--- src/rtl/stopwatch_counter.sv ---
// -----------------------------------------------------------------------------
// stopwatch_counter
//
// Time-keeping datapath for the stopwatch. A prescaler divides clk down to a
// centisecond rate, and each prescaler roll-over advances a four-digit BCD
// cascade SS.CC (seconds 00-59, centiseconds 00-99). The upstream control FSM
// decides clear/run/hold; this block has no state machine of its own.
//
// Parameters:
//   CLK_FREQ  input clock frequency in Hz
//   TICK_HZ   digit-increment rate in Hz; CLK_FREQ must be an exact multiple
//             of TICK_HZ and CLK_FREQ/TICK_HZ must be >= 2
//
// Ports:
//   clk            in   system clock, rising edge
//   reset          in   synchronous active-high, clears all state
//   init_regs      in   clear prescaler and digits (beats count_enabled)
//   count_enabled  in   advance prescaler / digits
//   time_bcd       out  {sec_tens, sec_ones, csec_tens, csec_ones}
//   tick           out  registered 1-cycle pulse on the edge the digits advance
//   wrapped        out  registered 1-cycle pulse on the 59.99 -> 00.00 edge
//
// Priority on every edge: reset > init_regs > count_enabled > hold.
// -----------------------------------------------------------------------------
module stopwatch_counter #(
    parameter int CLK_FREQ = 100000000,
    parameter int TICK_HZ  = 100
) (
    input  logic        clk,
    input  logic        reset,
    input  logic        init_regs,
    input  logic        count_enabled,
    output logic [15:0] time_bcd,
    output logic        tick,
    output logic        wrapped
);

    localparam int DIV = CLK_FREQ / TICK_HZ;
    localparam int PW  = (DIV > 1) ? $clog2(DIV) : 1;
    localparam logic [PW-1:0] PRE_LAST = PW'(DIV - 1);

    logic [PW-1:0] prescaler;
    logic [3:0]    sec_tens;
    logic [3:0]    sec_ones;
    logic [3:0]    csec_tens;
    logic [3:0]    csec_ones;

    // Candidate digit values for a tick edge, with carries between stages.
    logic [3:0] nxt_csec_ones;
    logic [3:0] nxt_csec_tens;
    logic [3:0] nxt_sec_ones;
    logic [3:0] nxt_sec_tens;
    logic       c_csec_ones;
    logic       c_csec_tens;
    logic       c_sec_ones;
    logic       c_sec_tens;
    logic       pre_last;

    // One BCD stage: returns {carry_out, next_digit}. A digit above its
    // maximum is unreachable in normal operation; it is cleared to 0 without
    // carrying so the cascade recovers on the next tick.
    function automatic logic [4:0] bcd_step(input logic [3:0] d,
                                            input logic [3:0] max_d,
                                            input logic       cin);
        logic [4:0] r;
        if (d > max_d) begin
            r = 5'b0_0000;
        end else if (!cin) begin
            r = {1'b0, d};
        end else if (d == max_d) begin
            r = 5'b1_0000;
        end else begin
            r = {1'b0, d + 4'd1};
        end
        return r;
    endfunction

    always_comb begin
        {c_csec_ones, nxt_csec_ones} = bcd_step(csec_ones, 4'd9, 1'b1);
        {c_csec_tens, nxt_csec_tens} = bcd_step(csec_tens, 4'd9, c_csec_ones);
        {c_sec_ones,  nxt_sec_ones}  = bcd_step(sec_ones,  4'd9, c_csec_tens);
        {c_sec_tens,  nxt_sec_tens}  = bcd_step(sec_tens,  4'd5, c_sec_ones);
        pre_last = (prescaler == PRE_LAST);
    end

    always_ff @(posedge clk) begin
        if (reset || init_regs) begin
            // Any partial prescale is discarded; no tick is produced.
            prescaler <= '0;
            sec_tens  <= 4'd0;
            sec_ones  <= 4'd0;
            csec_tens <= 4'd0;
            csec_ones <= 4'd0;
            tick      <= 1'b0;
            wrapped   <= 1'b0;
        end else if (count_enabled) begin
            if (pre_last) begin
                prescaler <= '0;
                sec_tens  <= nxt_sec_tens;
                sec_ones  <= nxt_sec_ones;
                csec_tens <= nxt_csec_tens;
                csec_ones <= nxt_csec_ones;
                tick      <= 1'b1;
                // Carry out of the top stage means we were at 59.99.
                wrapped   <= c_sec_tens;
            end else begin
                prescaler <= prescaler + 1'b1;
                tick      <= 1'b0;
                wrapped   <= 1'b0;
            end
        end else begin
            // Hold: prescaler and digits keep their values so a paused
            // partial centisecond resumes where it left off.
            tick    <= 1'b0;
            wrapped <= 1'b0;
        end
    end

    assign time_bcd = {sec_tens, sec_ones, csec_tens, csec_ones};

endmodule

--- config.mk ---
export PLATFORM = ihp-sg13g2
export DESIGN_NAME = stopwatch_counter
export DESIGN_NICKNAME = d
export VERILOG_FILES = /design/src/rtl/stopwatch_counter.sv
export SDC_FILE = /design/constraint.sdc
export NUM_CORES = 1
export LEC_CHECK = 0
export BUFFER_PORTS_ARGS = -buffer_cell sg13g2_buf_1
export CELL_PAD_IN_SITES_DETAIL_PLACEMENT = 1
export CELL_PAD_IN_SITES_GLOBAL_PLACEMENT = 1
export CORE_AREA = 20 20 132 135
export CTS_CLUSTER_DIAMETER = 120
export DETAILED_ROUTE_END_ITERATION = 10
export DIE_AREA = 0 0 152 155
export GPL_TIMING_DRIVEN = 0
export PLACE_DENSITY = 0.58
export SETUP_SLACK_MARGIN = 0.2
export SYNTH_ARGS = -nofsm -noshare
export SYNTH_HDL_FRONTEND = slang
export SYNTH_SLANG_ARGS = --single-unit
export TNS_END_PERCENT = 1
--- constraint.sdc ---
create_clock -name clk -period 1.4 [get_ports clk]
set_input_delay 0.21 -clock clk [delete_from_list [all_inputs] [get_ports clk]]
set_output_delay 0.21 -clock clk [all_outputs]
set_load 0.02 [all_outputs]
; ---- Word-level counts from Yosys, hierarchy flattened
; Cells that the tools add are included.
; W data, S select, Z words.
[totals]
ff_bits = 38
in_bits = 4
output_inout_bits = 18
word_cells = 47
[op_classes]
n_addsub = 5
magnitude_cmp = 4
eq_ne = 5
mux = 13
bitwise = 3
reduce_logical = 10
[ops]
columns = op, count
row1 = $mux W5, 9
row2 = $add A20 B1 Y20 const B, 1
row3 = $eq A20 B20 Y1 const B, 1
row4 = $mux W20, 1
row5 = $add A4 B1 Y4 const B, 4
row6 = $eq A4 B4 Y1 const B, 3
row7 = $gt A4 B4 Y1 const B, 3
row8 = $reduce_and A3 Y1, 3
row9 = $mux W4, 2
row10 = $reduce_bool A2 Y1, 3
row11 = $reduce_or A5 Y1, 1
row12 = $eq A4 B3 Y1 const B, 1
row13 = $gt A4 B3 Y1 const B, 1
row14 = $not A1 Y1, 3
row15 = $reduce_and A2 Y1, 1
row16 = $reduce_or A2 Y1, 1
row17 = $logic_or A1 B1 Y1, 1
row18 = $mux W1, 1

; ---- Depth between registers and ports, before layout
; Gate-level depths: netlist (run 1).
[depth]
word_depth = 9
ltp_mapped = 6
depth_no_buf = 5

; ---- Least setup slack after synthesis (run 1)
; Ideal clock, no wire load.
[synth_path]
path_kind = reg2reg
from = register prescaler[10]
to = register sec_ones[2]
setup_ns = 0.121
t_arrival_ns = 1.083
required_ns = 1.279
path_slack_ns = 0.196
path_stages_with_launch = 7
path_buffers = 1
synth_period_minus_slack_ns = 1.204
path_cell_list = dfrbpq_1 -> nor4_1 -> nand3_1 -> or4_1 -> buf_4 -> or4_1 -> nand3_1
[synth_via]
elab_chain_cells = 2
[synth_rtl]
columns = element, line_no
row1 = from (decl), 42  ; logic [PW-1:0] prescaler;
row2 = from (signal assigned), 107  ; prescaler <= prescaler + 1'b1;
row3 = $eq A20 B20 Y1, 83  ; pre_last = (prescaler == PRE_LAST);
row4 = $reduce_and A3 Y1 (no source line), --
row5 = to (signal assigned), 100  ; sec_ones <= nxt_sec_ones;
row6 = to (decl), 44  ; logic [3:0] sec_ones;
; No other way between the ends.
; A chain may end at the register's enable or synchronous reset.

; ---- Worst setup path after layout (run 1)
[layout_path]
from = register prescaler[1]
to = register csec_tens[0]
[layout_via]
elab_chain_cells = 2
[layout_rtl]
columns = element, line_no
row1 = $eq A20 B20 Y1, 83
row2 = $reduce_and A3 Y1 (no source line), --
row3 = to (signal assigned), 101  ; csec_tens <= nxt_csec_tens;
row4 = to (decl), 45  ; logic [3:0] csec_tens;
; No other way between the ends.

==> results of run 1 <==
synth_stat cells, types with 5 or more instances:
library cell / count
nand3_1: 14
a21oi_1: 19
and2_1: 6
xnor2_1: 7
inv_1: 9
o21ai_1: 12
xor2_1: 13
nor2_1: 28
nor3_1: 5
dfrbpq_1: 37
nand4_1: 13
buf_1: 5
nand2_1: 14
power by group:
part	switching, uW	internal [uW]	total, uW
registers	1.52	1430	1430
logic	28.1	6.84	35.0
clock network	266	242	509
cell families (layout without fill, tap and decap cells):
family                    count (synthesis)  after routing  synth area share [%]
and+or+nand+nor                         113            113                  29.9
DFF                                      37             37                  49.8
AOI/OAI and AO/OA                        33             33                  8.47
xor gates and xnor gates                 20             20                  7.97
buffers and inverters                    16             76                  2.99
other                                     2             38                 0.398
muxes                                     1              1                 0.498
flip-flops by register name, summed over array words and instances (netlist names):
signal	flops
wrapped	1
tick	1
sec_ones	4
csec_tens	4
prescaler	20
sec_tens	3
csec_ones	4
per-layer routing:
metal	track usage, %	wire [um]	share of wire, %
Metal2	12.0	4100	59
Metal3	6.00	2780	40
Metal4	0	120	1.7
Metal5	0	0	0
repair_timing:
item	4_1_cts	5_1_grt
setup endpoints to repair	31	31
gates resized for setup	19	13
gates cloned	0	0
setup buffers	11	9
pin swaps	8	15
final cells by class:
type	instances	area [sq um]
buffer	7	85.3
clock inverter	3	16.3
fill	903	7710
clock buffer	9	131
tie	38	276
sequential	37	1830
timing repair buffer	48	415
multi-input combinational	167	1750
inverter	9	49.0
worst paths after layout:
check / startpoint / endpoint / slack, ps / cells after the start
min: count_enabled / prescaler[0] / 230 / 3
min reg2reg: prescaler[17] / prescaler[17] / 340 / 2
max: prescaler[1] / csec_tens[0] / 150 / 7
max reg2reg: prescaler[1] / csec_tens[0] / 150 / 7
stage by stage:
stage / instance area (sq um) / setup slack (ps) / hold slack [ps]
finish: 4550 / 150 / 226
global route: 4550 / 74.0 / 214
CTS: 4430 / 111 / 212
detailed placement: 4110 / -270 / 331
global placement: 4050 / -140 / 321
floorplan: 3900 / 206 / 308
critical path, cell delays in order, from the launching register on:
cell and delay [ps]:
dfrbpq_2 210, and4_1 220, nand4_1 160, nor3_2 180, buf_8 130, buf_1 70, nand3_1 80, a21oi_1 80
==> impl_metrics.csv, run 1 <==
group,metric,value,unit
global_route,antenna_found_initial,0,
timing,hold_viol,0,
yosys,synth_area_leaders,"dfrbpq_1, nor2_1, xor2_1, a21oi_1, nand4_1",
drt,wirelength,7000,um
yosys,yosysWarnings,1,
yosys,synth_top_area_share,49.8,%
timing,drv_fanout,0,
global_route,grt.overflow.total,0,
finish,nNetsFinal,321,
critical_path,critPathCaptureType,"flop",
clock_network,clkSlewWorstSetupHoldPaths,40,ps
timing,fin_worst_skew,7.31,ps
critical_path,path_class,"flop to flop",
finish,drive_gt1_share,13.5,%
finish,final_cells,318,
global_route,track_usage,4.31,%
die,core_area,12300,sq um
finish,layout_commonest_cell,"buf_1",
drt,via_per_inst,5.42,
finish,diodes,0,
die,die_h,155,um
finish,fin_util,37.1,%
critical_path,crit_arrival,1360,ps
global_route,grt_max_degree,9,
timing,tns,0,ps
global_route,grt_pass1_wl,11300,um
die,dieArea,23600,sq um
timing,tightest_slew,289,ps
critical_path,start_kind,"flop",
drt,drtIter0Drc,81,
yosys,ys_ff_latch,37,
placement,portBuffers,20,
placement,hpwl,5010,um
die,nWellTaps,0,
pwr,leakagePower,0.465,uW
clock_network,insertion_delay,230,ps
clock_network,htreeDepth,3,
clock_network,tritoncts,"built",
timing,post-route-period-util,89.3,%
finish,areaGrowthSynthToFinish,24.9,%
pwr,power_density,434,nW/um^2
drt,route.detailed.drc,0,
timing,slew_violations,0,
drt,dr.pass1.iters,4,
pwr,ir_drop,3.22,mV
drt,ant_nets,0,
finish,final_cell_mix,"buf_1, tiehi, nor2_1, dfrbpq_1, a21oi_1",
worst_hold_path,hold_class,"input pin to flop",
yosys,synth-seq-area-share,49.8,%
critical_path,required,1510,ps
global_route,grt_pass1_vias,1796,
timing,max_clock_freq,800,MHz
yosys,syn_inst,222,
flow_run,drv_cap,0,
timing,relSlewSlack,88.5,%
drt,wl_per_cell,22.0,um
die,die-width,152,um
die,io_pins,22,
die,rows,29,
clock_network,clock_sinks,37,
critical_path,cp_max_fo,8,
yosys,ys_types,32,
die,start_util,29.7,%
pwr,power.total,1970,uW
drt,vias,1725,
yosys,yosys.area.top_type,"dfrbpq_1",
yosys,synth_area_per_cell,16.4,sq um
timing,timing.final.crit_period,1250,ps
clock_network,cts_hold_buffers,0,
placement,place.gp.congestion,0.500,
timing,rsz0062_at_grt,"yes",
yosys,syn_area,3640,sq um
status,outcome,"finished clean",
yosys,synth-main-ff-cell,"dfrbpq_1",
clock_network,cts-root-buf,"buf_4",
timing,finalSetupViolations,0,
clock_network,numCtsBuffers,9,
clock_network,ctsLongestPathBuffers,2,
placement,dpl.cell_count,286,
No activity file was read; power rests on OpenSTA's default activity.
==> inputs of run 2 (changes only) <==
CORE_AREA = 18 18 130 133   (was 20 20 132 135)
DIE_AREA = 0 0 148 151   (was 0 0 152 155)
clock period = 1.2 ns   (was 1.4 ns; I/O delays follow)
==> impl_metrics.csv, run 2 (synthesis gave the netlist of run 1 again) <==
group,metric,value,unit
status,outcome,"finished with violations",
status,violations,"negative setup slack",
finish,register_area,1840,sq um
clock_network,cts-root-buf,"buf_4",
flow_run,drv_cap,0,
drt,wl_per_cell,22.0,um
timing,slew_violations,0,
drt,route.detailed.drc,0,
finish,layout_commonest_cell,"buf_1",
finish,regMostFlops,"prescaler",
die,start_util,28.9,%
pwr,power_density,502,nW/um^2
die,die-width,148,um
drt,ant_nets,0,
timing,tightest_slew,274,ps
placement,place.gp.congestion,0.436,
drt,via_per_inst,5.40,
clock_network,numCtsBuffers,9,
timing,fin_worst_skew,7.17,ps
finish,drive_gt1_share,16.2,%
drt,vias,1767,
die,core_area,12600,sq um
critical_path,cp_max_fo,8,
pwr,leakagePower,0.480,uW
timing,max_clock_freq,813,MHz
drt,wirelength,7200,um
timing,relSlewSlack,89.1,%
global_route,grt_max_degree,9,
timing,hold_viol,0,
clock_network,insertion_delay,240,ps
global_route,grt_pass1_vias,1936,
global_route,grt.overflow.total,0,
pwr,ir_drop,4.69,mV
global_route,grt_pass1_wl,11900,um
clock_network,ctsLongestPathBuffers,2,
critical_path,critPathCaptureType,"flop",
timing,finalSetupViolations,12,
worst_hold_path,hold_class,"input pin to flop",
drt,dr.pass1.iters,4,
placement,hpwl,4980,um
timing,rsz0062_at_grt,"yes",
finish,largest_reg_flops,20,
critical_path,start_kind,"flop",
global_route,track_usage,4.85,%
critical_path,required,1320,ps
critical_path,path_class,"flop to flop",
die,nWellTaps,0,
finish,nNetsFinal,327,
finish,multi_input_area,1760,sq um
die,rows,30,
global_route,antenna_found_initial,0,
finish,nFillCells,931,
placement,portBuffers,20,
clock_network,htreeDepth,3,
finish,diodes,0,
clock_network,clock_sinks,37,
finish,final_cell_mix,"buf_1, tiehi, nor2_1",
drt,drtIter0Drc,123,
clock_network,tritoncts,"built",
clock_network,clkSlewWorstSetupHoldPaths,50,ps
die,die_h,151,um
critical_path,crit_arrival,1350,ps
timing,fin_ws,-30.8,ps
die,dieArea,22300,sq um
timing,timing.final.crit_period,1230,ps
pwr,power.total,2350,uW
die,io_pins,22,
timing,drv_fanout,0,
finish,areaGrowthSynthToFinish,28.7,%
finish,fin_util,37.1,%
timing,post-route-period-util,103,%
==> run 2: report_power, final <==
part	switching (uW)	internal [uW]
Sequential	1.89	1670
Combinational	32.9	8.33
Clock	331	310
==> run 2: final timing paths <==
kind	from	to	slack, ps	cells past startpoint
worst max-delay path	prescaler[8]	csec_tens[2]	-30	8
worst min-delay path	count_enabled	prescaler[0]	190	3
worst max register to register	prescaler[8]	csec_tens[2]	-30	8
worst min register to register	prescaler[17]	prescaler[17]	350	2
==> run 2: metrics by stage <==
step | hold WS, ps | cells | area, sq um | setup TNS (ps) | worst slack [ps]
after floorplan | 294 | 258 | 3940 | 0 | 60.3
after global placement | 320 | 278 | 4090 | -6430 | -290
after detailed placement | 323 | 286 | 4150 | -8120 | -441
after CTS | 183 | 320 | 4620 | -553 | -66.1
after global routing | 211 | 327 | 4690 | -2080 | -124
final | 191 | 327 | 4690 | -198 | -30.8
==> run 2: repair_timing <==
action,CTS,global route
endpoints found under the setup margin,31,35
setup buffers,19,7
resized for setup,26,6
hold buffers,0,0
pin swaps,30,19
==> run 2: area by class of cell <==
| type | instances | area share [%] |
|---|---|---|
| flip-flops and latches | 37 | 39.2 |
| multi-input cells | 167 | 37.5 |
| repair buffers | 54 | 10.9 |
| tie cells | 38 | 5.88 |
| clock buffers | 12 | 3.25 |
| plain buffers | 7 | 1.82 |
| inverters | 9 | 1.04 |
| clock inverters | 3 | 0.348 |
==> run 2: per-layer routing <==
layer | part of all wire, % | wire (um) | track usage (%) | vias up
Metal1 | - | - | - | 971
Metal2 | 58 | 4170 | 13.5 | 770
Metal3 | 40 | 2850 | 6.78 | 26
Metal4 | 2.6 | 185 | 0 | 0
Metal5 | 0 | 0 | 0 | -
==> run 2: critical path, stage by stage (launching register included) <==
cell      delay (ps)
dfrbpq_2         200
nor4_2           150
nand3_1          120
buf_1            100
or3_1            180
buf_8            100
buf_16            80
o21ai_1          100
a21oi_1           80
==> inputs of run 3 (changes only) <==
ABC_AREA = 1   (was unset)
CORE_AREA = 18 18 127 130   (was 18 18 130 133)
DIE_AREA = 0 0 145 148   (was 0 0 148 151)
PLACE_DENSITY = 0.6   (was 0.58)
SETUP_SLACK_MARGIN = 0.5   (was 0.2)
==> impl_metrics.csv, run 3 <==
group,metric,value,unit
status,outcome,"finished with violations",
status,violations,"negative setup slack",
pwr,swShare,14.8,%
critical_path,r2r-end,"prescaler[3]",
global_route,grt_pass1_vias,2006,
yosys,yosysWarnings,1,
timing,tightest_slew,215,ps
timing,hold_viol,0,
drt,via_per_inst,5.18,
worst_hold_path,hold_class,"input pin to flop",
placement,place.gp.congestion,0.465,
finish,final_cell_mix,"buf_1, tiehi, inv_1",
yosys,syn_inst,240,
pwr,power_density,471,nW/um^2
critical_path,r2r_cells,23,
drt,drtIter0Drc,65,
die,dieArea,21500,sq um
critical_path,required,1300,ps
yosys,synth-seq-area-share,52.2,%
placement,portBuffers,20,
global_route,grt_max_degree,9,
pwr,ir_drop,4.99,mV
critical_path,r2r_slack,-680,ps
timing,post-route-period-util,157,%
die,core_area,11900,sq um
timing,slew_violations,0,
flow_run,drv_cap,0,
clock_network,cts_hold_buffers,0,
finish,diodes,0,
pwr,switchingPower,344,uW
pwr,p_clk_share,25.2,%
finish,areaGrowthSynthToFinish,41.5,%
finish,final_cell_area,4920,sq um
timing,fin_ws,-682,ps
die,die_h,148,um
clock_network,numCtsBuffers,9,
clock_network,htreeDepth,3,
drt,wirelength,7790,um
worst_hold_path,hold_depth,3,
die,rows,29,
pwr,p_int,1970,uW
critical_path,start_kind,"flop",
timing,finalSetupViolations,27,
placement,hpwl,5100,um
clock_network,cts-root-buf,"buf_4",
clock_network,tritoncts,"built",
critical_path,crit_arrival,1980,ps
yosys,ys_ff_latch,37,
clock_network,ctsLongestPathBuffers,2,
clock_network,clkSlewWorstSetupHoldPaths,50,ps
global_route,grt.overflow.total,0,
timing,max_clock_freq,531,MHz
timing,relSlewSlack,91.4,%
timing,fin_worst_skew,6.80,ps
pwr,sequentialPowerShare,72.1,%
drt,ant_nets,0,
global_route,grt_pass1_wl,12400,um
yosys,ys_top_cells_by_count,"inv_1, dfrbpq_1, nor2_1",
critical_path,r2r_start,"prescaler[0]",
yosys,synth-main-ff-cell,"dfrbpq_1",
worst_hold_path,hp-start,"count_enabled",
critical_path,critPathCaptureType,"flop",
worst_hold_path,hold_path_end,"prescaler[0]",
drt,dr.pass1.iters,4,
global_route,antenna_found_initial,0,
die,start_util,29.2,%
placement,pre_cts_slack,-832,ps
finish,regMostFlops,"prescaler",
clock_network,clock_sinks,37,
finish,drive_gt1_share,33.3,%
critical_path,cp_max_fo,3,
drt,vias,1848,
clock_network,insertion_delay,230,ps
placement,post_dp_cell_area,3900,sq um
timing,drv_fanout,0,
yosys,synth_area_leaders,"dfrbpq_1, nor2_1, inv_1, nand2_1, nor3_1",
critical_path,path_class,"flop to flop",
yosys,synth_area_per_cell,14.5,sq um
die,die-width,145,um
yosys,synth_top_area_share,52.2,%
die,io_pins,22,
timing,timing.final.crit_period,1880,ps
finish,largest_reg_flops,20,
yosys,yosys.area.top_type,"dfrbpq_1",
pwr,leakagePower,0.430,uW
global_route,track_usage,5.19,%
yosys,synth.most_common_cell,"inv_1",
yosys,ys_types,24,
pwr,comb_power_share,2.6,%
drt,wl_per_cell,21.8,um
yosys,syn_area,3470,sq um
finish,nNetsFinal,360,
drt,route.detailed.drc,0,
timing,rsz0062_at_grt,"yes",
die,nWellTaps,0,
[run 3: cell types whose count changed in the layout (fill, tap and decap cells not counted), moves of 8 or more]
cell     before  now
inv_1        12   32
nand2_1      13   21
buf_2         9   20
xor2_1       13    0
buf_1        48   37
nor3_2        2   13
inv_2         0    8
buf_8         3   15
nor3_1        4   12
nand2_2       1   10
[run 3: worst max path at each step]
stage | start | to | slack (ps)
3_3_place_gp | count_enabled | prescaler[19] | -810
4_1_cts | prescaler[0] | prescaler[19] | -480
2_1_floorplan | prescaler[0] | prescaler[19] | -360
3_5_place_dp | count_enabled | prescaler[19] | -830
5_1_grt | prescaler[0] | prescaler[3] | -780
6_report | prescaler[0] | prescaler[3] | -680
[run 3: cell families (layout without fill, tap and decap cells)]
| family | Yosys count | count (layout) | share of synthesized area [%] |
|---|---|---|---|
| other cells | 2 | 38 | 0.418 |
| xor+xnor | 1 | 1 | 0.418 |
| simple gates | 125 | 125 | 31.6 |
| compound gates | 30 | 30 | 8.15 |
| buf+inv | 45 | 126 | 7.26 |
| flops | 37 | 37 | 52.2 |
[run 3: power groups by stage]
stage / clock (uW) / sequential [uW] / combinational (uW)
after floorplan: 0 / 1690 / 28.6
after global placement: 0 / 1690 / 40.9
final: 585 / 1670 / 60.8
after global routing: 657 / 1670 / 69.0
after detailed placement: 0 / 1690 / 43.1
after CTS: 605 / 1670 / 52.1
[run 3: final cells by class]
cell class,instances,area [sq um]
multi-input cells,156,1560
fillers,854,6980
clock inverters,3,16.3
repair buffers,69,757
clock buffers,9,131
flip-flops and latches,37,1850
inverters,41,259
plain buffers,4,61.7
tie cells,38,276
[run 3: metal layers]
layer,wire [um],GRT usage [%],vias to the layer above
Metal5,0,0,-
Metal1,-,-,1007
Metal3,3000,7.24,24
Metal4,114,0,0
Metal2,4670,14.6,817
[run 3: repair_timing]
action / CTS / global route
pin swaps: 8 / 15
setup buffers: 44 / 2
setup endpoints to repair: 53 / 53
gates cloned: 0 / 0
gates resized for setup: 43 / 78
[run 3: per-stage QoR]
step                utilization (%)  hold WS, ps  TNS (ps)  std cells  total power [uW]
global placement               32.6          294    -13380        296              1730
detailed placement             32.8          303    -13670        299              1730
floorplan                         -          284     -1870        276              1720
CTS                            38.4          182     -6570        355              2320
global route                   41.3          188     -9850        357              2390
finish                         41.3          193     -6840        357              2320
[run 3: worst max-delay path, cell delays in order (launching register included)]
cell and delay [ps]:
dfrbpq_2 200, nand2_2 50, nor2b_2 70, buf_1 80, buf_1 60, buf_2 70
buf_1 80, buf_1 70, buf_1 60, buf_1 70, buf_2 80, buf_2 70
buf_1 60, buf_1 60, buf_1 60, buf_1 60, buf_1 60, buf_2 70
buf_2 70, buf_2 80, buf_1 60, buf_2 80, a21oi_2 60, nor3_2 80
